$ cat src/rtl/pc_sequencer.sv
// pc_sequencer: registered program counter for the fetch stage.
// Evaluates immediate and register branches against the {N, V, Z} flags,
// supports stall, a sticky halt, a one-cycle flush after a taken redirect
// and a saturating count of taken branches.
module pc_sequencer #(
    parameter int                ADDR_W   = 16,
    parameter int                IMM_W    = 9,
    parameter logic [ADDR_W-1:0] RESET_PC = '0,
    parameter int                CNT_W    = 16
) (
    input  logic              clk,
    input  logic              rst,
    input  logic              stall,
    input  logic              hlt,
    input  logic [3:0]        B,
    input  logic [2:0]        C,
    input  logic [2:0]        F,
    input  logic [IMM_W-1:0]  I,
    input  logic [ADDR_W-1:0] branch_reg_in,
    output logic [ADDR_W-1:0] pc,
    output logic [ADDR_W-1:0] pc_plus_2,
    output logic              flush,
    output logic              halted,
    output logic [CNT_W-1:0]  taken_count
);

    typedef enum logic {
        S_RUN  = 1'b0,
        S_HALT = 1'b1
    } state_t;

    localparam logic [3:0] OP_BR_IMM = 4'b1100;
    localparam logic [3:0] OP_BR_REG = 4'b1101;

    // Sign extension needs at least one bit beyond the immediate itself.
    localparam int EXT_W = (ADDR_W > IMM_W) ? ADDR_W : IMM_W + 1;

    state_t            state, state_next;
    logic [ADDR_W-1:0] pc_next;
    logic              flush_next;
    logic [CNT_W-1:0]  count_next;

    logic              flag_n, flag_v, flag_z;
    logic              cond_true;
    logic              is_branch;
    logic              taken;
    logic [EXT_W-1:0]  imm_sext;
    logic [ADDR_W-1:0] imm_trunc;
    logic [ADDR_W-1:0] target_imm;

    assign flag_n = F[2];
    assign flag_v = F[1];
    assign flag_z = F[0];

    assign pc_plus_2  = pc + ADDR_W'(2);
    assign imm_sext   = {{(EXT_W-IMM_W){I[IMM_W-1]}}, I};
    assign imm_trunc  = imm_sext[ADDR_W-1:0];
    // Immediate is in halfwords, so it is doubled before the add.
    assign target_imm = pc_plus_2 + (imm_trunc << 1);

    assign is_branch = (B == OP_BR_IMM) || (B == OP_BR_REG);
    assign taken     = is_branch && cond_true;

    // Condition-code decode against the current flags.
    always_comb begin
        // NOTE: every combinational output gets a default first, so no path
        // through the block leaves it unassigned and no latch is inferred.
        cond_true = 1'b0;
        case (C)
            3'b000:  cond_true = ~flag_z;
            3'b001:  cond_true = flag_z;
            3'b010:  cond_true = ~flag_z & ~flag_n;
            3'b011:  cond_true = flag_n;
            3'b100:  cond_true = flag_z | ~flag_n;
            3'b101:  cond_true = flag_z | flag_n;
            3'b110:  cond_true = flag_v;
            default: cond_true = 1'b1;
        endcase
    end

    // Next-state and next-value logic; reset is applied in the registers.
    always_comb begin
        state_next = state;
        pc_next    = pc;
        flush_next = 1'b0;
        count_next = taken_count;
        // Only an accepted instruction (running, not stalled) has any effect.
        if (state == S_RUN && !stall) begin
            if (hlt) begin
                // Halt wins over a branch in the same slot; PC holds.
                state_next = S_HALT;
            end else if (taken) begin
                flush_next = 1'b1;
                if (taken_count != '1) begin
                    count_next = taken_count + CNT_W'(1);
                end
                // Register target is used verbatim, bit 0 included.
                pc_next = (B == OP_BR_IMM) ? target_imm : branch_reg_in;
            end else begin
                pc_next = pc_plus_2;
            end
        end
    end

    // FSM state register.
    always_ff @(posedge clk) begin
        // NOTE: reset is synchronous, so it lives inside the clocked branch
        // rather than in the sensitivity list.
        if (rst) begin
            state <= S_RUN;
        end else begin
            state <= state_next;
        end
    end

    // Datapath registers: PC, flush pulse, halt flag and taken counter.
    always_ff @(posedge clk) begin
        // NOTE: sequential state uses non-blocking assignments so all
        // registers update together from pre-edge values.
        if (rst) begin
            pc          <= RESET_PC;
            flush       <= 1'b0;
            halted      <= 1'b0;
            taken_count <= '0;
        end else begin
            pc          <= pc_next;
            flush       <= flush_next;
            halted      <= (state_next == S_HALT);
            taken_count <= count_next;
        end
    end

endmodule

$ cat config.mk
export PLATFORM = ihp-sg13g2
export DESIGN_NAME = pc_sequencer
export DESIGN_NICKNAME = d
export VERILOG_FILES = /design/src/rtl/pc_sequencer.sv
export SDC_FILE = /design/constraint.sdc
export NUM_CORES = 1
export LEC_CHECK = 0
export BUFFER_PORTS_ARGS = -buffer_cell sg13g2_buf_2
export CORE_MARGIN = 24
export CORE_UTILIZATION = 50
export CTS_CLUSTER_DIAMETER = 30
export DETAILED_ROUTE_END_ITERATION = 16
export HOLD_SLACK_MARGIN = 0.05
export PLACE_DENSITY = 0.76
export SKIP_CTS_REPAIR_TIMING = 1
export SLEW_MARGIN = 25
export SYNTH_ARGS = -nofsm -noshare
export SYNTH_HDL_FRONTEND = slang
export SYNTH_SLANG_ARGS = --single-unit
$ cat constraint.sdc
create_clock -name clk -period 2.42 [get_ports clk]
set_clock_uncertainty 0.2 [all_clocks]
set_input_delay 0.242 -clock clk [delete_from_list [all_inputs] [get_ports clk]]
set_output_delay 0.242 -clock clk [all_outputs]
set_load 0.01 [all_outputs]
==> results of run 1 <==
sequential cells by signal (all words and copies together) (netlist names):
signal	cells
taken_count	16
pc	16
halted	1
flush	1
where the power goes:
part | internal [mW] | switching [mW]
logic | 0.0765 | 0.0998
registers | 0.771 | 0.00847
clock network | 0.144 | 0.148
total | 0.991 | 0.256
per-stage QoR:
stage | cells | hold slack [ns] | util, % | setup slack [ns] | cell area [µm²]
after floorplan | 441 | 0.106 | - | 0.420 | 5650
after global placement | 525 | 0.104 | 61.6 | 0.288 | 6280
after detailed placement | 525 | 0.115 | 61.6 | 0.204 | 6280
after CTS | 540 | -0.0116 | 63.2 | 0.189 | 6440
after global routing | 545 | 0.0876 | 63.9 | 0.0243 | 6510
final | 545 | 0.0934 | 63.9 | 0.188 | 6510
final cells by class:
type                       instances  area, µm²  area share, %
sequential                        34       1670           25.6
clock inverter                     6       32.7          0.502
clock buffer                       9        131           2.01
tie                               34        247           3.79
inverter                          22        120           1.84
timing repair buffer             125       1090           16.8
multi-input combinational        315       3220           49.4
layer usage:
layer | wire length (µm) | global-route usage (%) | part of all wire (%)
Metal2 | 7250 | 20.3 | 55
Metal3 | 5550 | 11.3 | 42
Metal4 | 383 | 0 | 2.9
Metal5 | 0 | 0 | 0
layout by cell type (no fill, tap or decap), types with 4 or more instances in the layout:
cell type         n
sg13g2_buf_2     88
sg13g2_nor2_1    51
sg13g2_o21ai_1   36
sg13g2_dfrbpq_1  34
sg13g2_tiehi     34
sg13g2_buf_1     34
sg13g2_a21oi_1   30
sg13g2_inv_1     28
sg13g2_xnor2_1   24
sg13g2_nand2_1   23
sg13g2_nand3_1   19
sg13g2_nor3_1    17
sg13g2_xor2_1    15
sg13g2_nand4_1   11
sg13g2_a221oi_1  11
sg13g2_and2_1    11
sg13g2_nor4_1    10
sg13g2_a21o_1    10
sg13g2_or2_1      9
sg13g2_buf_4      9
sg13g2_mux2_1     8
sg13g2_nand2b_1   5
sg13g2_nor2b_1    4
sg13g2_a22oi_1    4
cells by family (layout without fill, tap and decap cells):
kind of cell,Yosys count,count (layout),share of synthesized area (%)
AO/OA/AOI/OAI,91,91,17.2
XOR/XNOR,39,39,10.5
buffers and inverters,58,162,9.65
flip-flops,34,34,30.8
multiplexers,8,8,2.68
other,1,34,0.134
AND/OR/NAND/NOR,177,177,29.1
worst max-delay path, stage by stage (launching register included):
cell	delay, ns
sg13g2_dfrbpq_1	0.22
sg13g2_buf_1	0.15
sg13g2_buf_1	0.15
sg13g2_a21oi_1	0.07
sg13g2_o21ai_1	0.10
sg13g2_nand4_1	0.16
sg13g2_buf_1	0.14
sg13g2_o21ai_1	0.13
sg13g2_o21ai_1	0.12
sg13g2_buf_1	0.18
sg13g2_mux2_1	0.18
sg13g2_a21o_1	0.11
sg13g2_nand4_1	0.12
sg13g2_nand3_1	0.07
final timing paths:
path,startpoint,end,slack [ns],cells past startpoint
setup / recovery,pc[3],pc[10],0.19,13
hold / removal,rst,pc[8],0.09,4
setup reg to reg,pc[3],pc[10],0.19,13
hold reg to reg,pc[15],pc[15],0.13,2
==> impl_metrics.py, run 1 <==
metrics = {
    "logic_synthesis": {
        "synth.top_cell.area_share_pct": 30.8,
        "top_ff_cell_synth": "sg13g2_dfrbpq_1",
        "synthDistinctLibCells": 34,
        "synth.ff_latch_count": 34,
        "dominant_cell_by_count_in_the_synthesized_netlist": "sg13g2_nor2_1",
        "synth_commonest_cells": "sg13g2_nor2_1 (51), sg13g2_o21ai_1 (36), sg13g2_dfrbpq_1 (34)",
        "post_synth_instance_area_um2": 5410,
        "total_number_of_yosys_warnings": 1,
        "synth_sequential_area_ratio_pct": 30.8,
        "syn-instance-count": 408,
        "synth_area_leader_cell": "sg13g2_dfrbpq_1",
        "post_synth.cell_area_avg_um2": 13.3,
        "synth.area.top_cells": "sg13g2_dfrbpq_1 (31%), sg13g2_nor2_1 (6.8%), sg13g2_xnor2_1 (6.4%)",
    },
    "timing": {
        "finalSetupViolations": 0,
        "fin_setup_tns_ns": 0,
        "fmax_ghz": 0.448,
        "finalMaxSlewViolations": 0,
        "layout_worst_path_cycle_share_pct": 92.2,
        "worst_slew_pin_slew_ns": 0.332,
        "max-slew-margin-rel_pct": 86.7,
        "min_period_ns": 2.23,
        "hold_violations": 0,
        "fanout_violations": 0,
        "rsz_0062_raised_after_global_routing": "no",
    },
    "setup_path": {
        "cp_arrival_ns": 2.14,
        "critical_path_source_type": "flip-flop",
        "timing.critical_path.required_ns": 2.32,
        "setup.worst_path.end_class": "flip-flop",
        "timing_worst_setup_path_type": "flip-flop to flip-flop",
        "path_max_fanout": 6,
    },
    "route": {
        "detailroute.via_count": 3196,
        "routed_wirelength_mm": 13.2,
        "wl_per_cell_um": 24.2,
        "number_of_violations_reported_at_the_end_of_detailed_routing_iteration_0": 274,
        "drtAntennaViolNets": 0,
        "drt-pass1-iter-count": 4,
        "routed_via_density": 5.86,
        "post-route-drc-count": 0,
    },
    "power": {
        "post-layout-total-power_mw": 1.25,
        "irDropWorstVdd_mv": 2.98,
        "p_per_area_nw_per_um2": 192,
        "static-leakage-power_nw": 254,
    },
    "clock_tree": {
        "cts.htree.levels": 3,
        "cts_root_buf": "sg13g2_buf_4",
        "cts_made_buffers": 9,
        "cts.reportedPaths.clkPinSlew_ns": 0.04,
        "clock_latency_ns": 0.23,
        "number_of_sinks_driven_by_the_clock_tree": 34,
        "cts-root-to-sink-buffers": 2,
        "cts_tree": "done",
    },
    "floorplan": {
        "well_tap_count": 0,
        "std_cell_rows": 26,
        "die_area_um2": 23100,
        "horizontal_die_dimension_um": 152,
        "core_area_um2": 10200,
        "floorplan_die_height_um": 152,
        "io_pins": 89,
        "initial_utilization_pct": 53.1,
    },
    "layout": {
        "num_antenna_cells": 0,
        "post_route_cells_drive_above_1_share_pct": 18.5,
        "nets": 580,
        "areaGrowthSynthToFinish_pct": 20.2,
        "fillerInstances": 585,
    },
    "grt": {
        "initial_antenna_violation_count": 0,
        "grt_pass1_vias": 3121,
        "grt-ovfl-total": 0,
        "grt_start_max_net_pins": 9,
        "grtUsageTotal_pct": 7.64,
        "grt_first_pass_wirelength_mm": 20.4,
    },
    "run_status": {
        "outcome": "finished clean",
    },
    "placement": {
        "place.port_buffers": 88,
        "dp_hpwl_mm": 10.8,
        "routabilityCongestion": 0.530,
    },
    "job": {
        "drv.max_cap_violation_count": 0,
    },
    "min_path": {
        "min_path_type": "input pin to flip-flop",
    },
}
Power figures use the tool's default switching activity.
==> run 2, diff against run 1 <==
- CORE_UTILIZATION: 50 -> 55
- PLACE_DENSITY: 0.76 -> 0.82
==> impl_metrics.py, run 2 (same netlist as run 1, synthesis figures left out) <==
metrics = {
    "setup_path": {
        "rr_endpoint": "pc[14]",
        "timing_worst_setup_path_type": "flip-flop to flip-flop",
        "cp_cell_sequence": "and3_1 -> nand4_1 -> buf_1 -> nor3_2 -> xor2_1 -> nor2_2 -> and2_1 -> mux2_1 -> o21ai_1 -> a221oi_1 -> a21o_1",
        "path_max_fanout": 8,
        "setup.worst_path.end_class": "flip-flop",
        "reg2reg_from": "pc[3]",
        "worst-r2r-setup-slack_ns": 0.13,
        "crit_start": "pc[3]",
        "timing.critical_path.required_ns": 2.32,
        "critical_path_source_type": "flip-flop",
        "cp_arrival_ns": 2.19,
        "critPathSlowestCell": "sg13g2_xor2_1",
        "rr_worst_depth": 11,
        "slowest_delay_ns": 0.32,
    },
    "floorplan": {
        "floorplan_die_height_um": 147,
        "initial_utilization_pct": 57.9,
        "horizontal_die_dimension_um": 147,
        "std_cell_rows": 25,
        "well_tap_count": 0,
        "core_area_um2": 9340,
        "die_area_um2": 21700,
        "io_pins": 89,
    },
    "route": {
        "post-route-drc-count": 0,
        "detailroute.via_count": 3343,
        "routed_via_density": 6.15,
        "routed_wirelength_mm": 13.6,
        "drtAntennaViolNets": 0,
        "wl_per_cell_um": 25.0,
        "drt-pass1-iter-count": 5,
        "number_of_violations_reported_at_the_end_of_detailed_routing_iteration_0": 350,
    },
    "layout": {
        "fillerInstances": 497,
        "final_common_cell": "sg13g2_buf_2",
        "num_antenna_cells": 0,
        "postLayoutCellArea_um2": 6500,
        "largestRegisters": "pc x16, taken_count x16",
        "post_route_cells_drive_above_1_share_pct": 18.6,
        "highest_count_cells_in_the_layout_ignoring_fill_and_taps": "sg13g2_buf_2 (88), sg13g2_nor2_1 (51), sg13g2_o21ai_1 (36), sg13g2_dfrbpq_1 (34), sg13g2_tiehi (34)",
        "nets": 579,
        "areaGrowthSynthToFinish_pct": 20.1,
    },
    "timing": {
        "max-slew-margin-rel_pct": 87.1,
        "finalMaxSlewViolations": 0,
        "fin_setup_tns_ns": 0,
        "fmax_ghz": 0.437,
        "min_period_ns": 2.29,
        "fanout_violations": 0,
        "rsz_0062_raised_after_global_routing": "no",
        "hold_violations": 0,
        "finalSetupViolations": 0,
        "layout_worst_path_cycle_share_pct": 94.5,
        "worst_slew_pin_slew_ns": 0.324,
    },
    "clock_tree": {
        "cts_tree": "done",
        "number_of_sinks_driven_by_the_clock_tree": 34,
        "cts.reportedPaths.clkPinSlew_ns": 0.05,
        "cts_made_buffers": 9,
        "cts.htree.levels": 3,
        "cts_root_buf": "sg13g2_buf_4",
        "clock_latency_ns": 0.22,
        "cts-root-to-sink-buffers": 2,
    },
    "placement": {
        "placed_cell_area_um2": 6290,
        "dp_hpwl_mm": 10.9,
        "routabilityCongestion": 0.524,
        "place.port_buffers": 88,
    },
    "min_path": {
        "min_path_type": "input pin to flip-flop",
        "min_from": "branch_reg_in[1]",
        "min_to": "pc[1]",
        "hold-path-cell-count": 3,
    },
    "grt": {
        "grtUsageTotal_pct": 8.41,
        "grt_start_max_net_pins": 9,
        "grt_first_pass_wirelength_mm": 20.8,
        "grt-ovfl-total": 0,
        "initial_antenna_violation_count": 0,
        "grt_pass1_vias": 3229,
    },
    "run_status": {
        "outcome": "finished clean",
    },
    "power": {
        "power_frac_clock_pct": 23.4,
        "static-leakage-power_nw": 206,
        "irDropWorstVdd_mv": 1.74,
        "netSwitchingPower_uw": 258,
        "switching_power_share_of_the_total_pct": 20.7,
        "p_per_area_nw_per_um2": 192,
        "p_int_uw": 991,
        "power.combinational.fraction_pct": 14.2,
        "share_seq_of_total_power_pct": 62.4,
    },
    "job": {
        "drv.max_cap_violation_count": 0,
    },
}
-- run 2: changes by cell type in the layout (fill, tap and decap cells not counted), sizes merged --
cell | previous run | this run
buf | 131 | 130
-- run 2: stage by stage --
step	setup WS (ns)	std cells	power, mW	hold WS, ns	util [%]
global route	0.0372	544	1.30	0.0872	69.6
detailed placement	0.201	526	0.959	0.102	67.3
CTS	0.187	541	1.25	-0.00782	69.0
finish	0.134	544	1.25	0.0803	69.6
floorplan	0.420	441	0.899	0.106	-
global placement	0.321	526	0.954	0.0952	67.3
-- run 2: how the worst max path moves through the flow --
stage               slack (ns)  cells after the start  endpoint
global route              0.04                     13    pc[12]
finish                    0.13                     11    pc[14]
detailed placement        0.20                     11    pc[14]
global placement          0.32                     13    pc[14]
CTS                       0.19                     11    pc[14]
floorplan                 0.42                     13    pc[14]
-- run 2: area by class of cell --
class                   count  area, µm²  share of cell area [%]
repair buffers            124       1090                    16.7
inverters                  22        120                    1.84
clock inverters             6       32.7                   0.503
multi-input cells         315       3220                    49.5
clock buffers               9        131                    2.01
tie cells                  34        247                    3.80
flip-flops and latches     34       1670                    25.6
-- run 2: power by group through the flow --
stage / Combinational [mW] / Clock [mW] / Sequential (mW)
global placement: 0.165 / 0 / 0.788
floorplan: 0.112 / 0 / 0.787
detailed placement: 0.170 / 0 / 0.789
finish: 0.177 / 0.292 / 0.780
global route: 0.195 / 0.321 / 0.780
CTS: 0.171 / 0.298 / 0.779
-- run 2: worst max-delay path, delay by kind of cell, from the launching register on --
family | cells | cell delay, ns
xor gates and xnor gates | 1 | 0.32
muxes | 1 | 0.13
DFF | 1 | 0.26
AOI/OAI and AO/OA | 3 | 0.31
and+or+nand+nor | 5 | 0.78
buffers and inverters | 1 | 0.18
-- run 2: per-layer routing --
layer	vias up	wire length (µm)	track usage (%)
Metal5	-	22	0
Metal4	10	776	0.169
Metal3	164	5580	12.1
Metal2	1508	7230	22.6
Metal1	1661	-	-
==> run 3, diff against run 2 <==
- CELL_PAD_IN_SITES_DETAIL_PLACEMENT: default -> 1
- CELL_PAD_IN_SITES_GLOBAL_PLACEMENT: default -> 2
- CORE_UTILIZATION: 55 -> 33
- PLACE_DENSITY: 0.82 -> default
- PLACE_DENSITY_LB_ADDON: default -> 0.1
==> impl_metrics.py, run 3 (same netlist as run 1, synthesis figures left out) <==
metrics = {
    "run_status": {
        "outcome": "finished clean",
    },
    "floorplan": {
        "io_pins": 89,
        "std_cell_rows": 33,
        "core_area_um2": 15900,
        "well_tap_count": 0,
        "floorplan_die_height_um": 176,
        "horizontal_die_dimension_um": 176,
        "die_area_um2": 31000,
        "initial_utilization_pct": 34.0,
    },
    "timing": {
        "fmax_ghz": 0.454,
        "finalMaxSlewViolations": 0,
        "finalSetupViolations": 0,
        "layout_worst_path_cycle_share_pct": 91.1,
        "min_period_ns": 2.20,
        "rsz_0062_raised_after_global_routing": "no",
        "fin_setup_tns_ns": 0,
        "worst_slew_pin_slew_ns": 0.307,
        "hold_violations": 0,
        "fanout_violations": 0,
        "max-slew-margin-rel_pct": 87.8,
    },
    "route": {
        "detailroute.via_count": 3159,
        "routed_wirelength_mm": 14.9,
        "routed_via_density": 5.75,
        "wl_per_cell_um": 27.2,
        "drt-pass1-iter-count": 6,
        "number_of_violations_reported_at_the_end_of_detailed_routing_iteration_0": 101,
        "drtAntennaViolNets": 0,
        "post-route-drc-count": 0,
    },
    "clock_tree": {
        "cts-root-to-sink-buffers": 2,
        "cts_tree": "done",
        "cts.htree.levels": 3,
        "cts_made_buffers": 9,
        "cts_root_buf": "sg13g2_buf_4",
        "clock_latency_ns": 0.23,
        "cts.reportedPaths.clkPinSlew_ns": 0.04,
        "number_of_sinks_driven_by_the_clock_tree": 34,
    },
    "layout": {
        "areaGrowthSynthToFinish_pct": 21.0,
        "highest_count_cells_in_the_layout_ignoring_fill_and_taps": "sg13g2_buf_2 (91), sg13g2_nor2_1 (51), sg13g2_o21ai_1 (36)",
        "final_common_cell": "sg13g2_buf_2",
        "num_antenna_cells": 0,
        "final_core_util_pct": 41.1,
        "nets": 584,
        "largestRegisters": "pc x16, taken_count x16",
        "post_route_cells_drive_above_1_share_pct": 18.9,
        "fillerInstances": 1217,
    },
    "setup_path": {
        "cp_top_family": "simple AND/OR/NAND/NOR gates",
        "critPathSlowestCell": "sg13g2_dfrbpq_1",
        "path_max_fanout": 8,
        "timing_worst_setup_path_type": "flip-flop to flip-flop",
        "timing.critical_path.required_ns": 2.31,
        "setup.worst_path.end_class": "flip-flop",
        "count_of_buffer_and_inverter_cells_on_the_critical_path": 1,
        "cp_cell_sequence": "and3_1 -> nand4_1 -> buf_1 -> nor3_2 -> xor2_1 -> and2_1 -> nand2_1 -> mux2_1 -> a21oi_1 -> nor2_1 -> o21ai_1",
        "worst-r2r-setup-slack_ns": 0.22,
        "slowest_delay_ns": 0.26,
        "critical_path_source_type": "flip-flop",
        "cp_arrival_ns": 2.10,
    },
    "grt": {
        "grt_start_max_net_pins": 9,
        "grt_first_pass_wirelength_mm": 23.2,
        "grt-ovfl-total": 0,
        "grt_pass1_vias": 3375,
        "grtUsageTotal_pct": 6.59,
        "initial_antenna_violation_count": 0,
    },
    "power": {
        "irDropWorstVdd_mv": 2.35,
        "static-leakage-power_nw": 558,
        "p_per_area_nw_per_um2": 193,
    },
    "job": {
        "drv.max_cap_violation_count": 0,
    },
    "placement": {
        "dp_hpwl_mm": 12.3,
        "place.port_buffers": 88,
        "routabilityCongestion": 0.498,
    },
    "min_path": {
        "min_path_type": "input pin to flip-flop",
    },
}
## run 3: cell count changes in the layout (fill, tap and decap cells not counted)
cell / delta
sg13g2_buf_1: +1
sg13g2_dlygate4sd3_1: +1
sg13g2_buf_2: +3
## run 3: metal layers
| metal | part of all wire (%) | routed length [µm] | GRT usage (%) | up-vias |
|---|---|---|---|---|
| Metal5 | 0.013 | 2 | 0 | - |
| Metal4 | 1.5 | 219 | 0 | 2 |
| Metal3 | 44 | 6500 | 10.3 | 47 |
| Metal2 | 55 | 8190 | 16.8 | 1439 |
| Metal1 | - | - | - | 1671 |
## run 3: worst min-delay path, delay by kind of cell
family	cells	cell delay [ns]
AND/OR/NAND/NOR	2	0.16
buffers and inverters	1	0.06
## run 3: worst paths after layout
check | end | cells past startpoint | start
max reg2reg | pc[15] | 11 | pc[3]
min | pc[1] | 3 | branch_reg_in[1]
max | pc[15] | 11 | pc[3]
min reg2reg | pc[4] | 2 | pc[4]
## run 3: cell type report
| class | instances | area (µm²) | area share [%] |
|---|---|---|---|
| multi-input combinational | 315 | 3220 | 49.1 |
| timing repair buffer | 129 | 1140 | 17.4 |
| clock inverter | 6 | 32.7 | 0.499 |
| tie | 34 | 247 | 3.77 |
| inverter | 22 | 120 | 1.83 |
| clock buffer | 9 | 131 | 1.99 |
| sequential | 34 | 1670 | 25.4 |
## run 3: stage by stage
| stage | power [mW] | cells | hold slack (ns) | area, µm² | setup WS (ns) |
|---|---|---|---|---|---|
| after CTS | 1.27 | 543 | -0.0259 | 6470 | 0.101 |
| after global routing | 1.33 | 549 | 0.0661 | 6550 | 0.0430 |
| final | 1.26 | 549 | 0.0790 | 6550 | 0.216 |
| after global placement | 0.963 | 528 | 0.0960 | 6310 | 0.127 |
| after detailed placement | 0.965 | 528 | 0.106 | 6310 | 0.128 |
| after floorplan | 0.899 | 441 | 0.106 | 5650 | 0.420 |
## run 3: power by group
group          internal (mW)  switching [mW]
registers              0.770         0.00948
logic                 0.0782           0.101
clock network          0.144           0.161
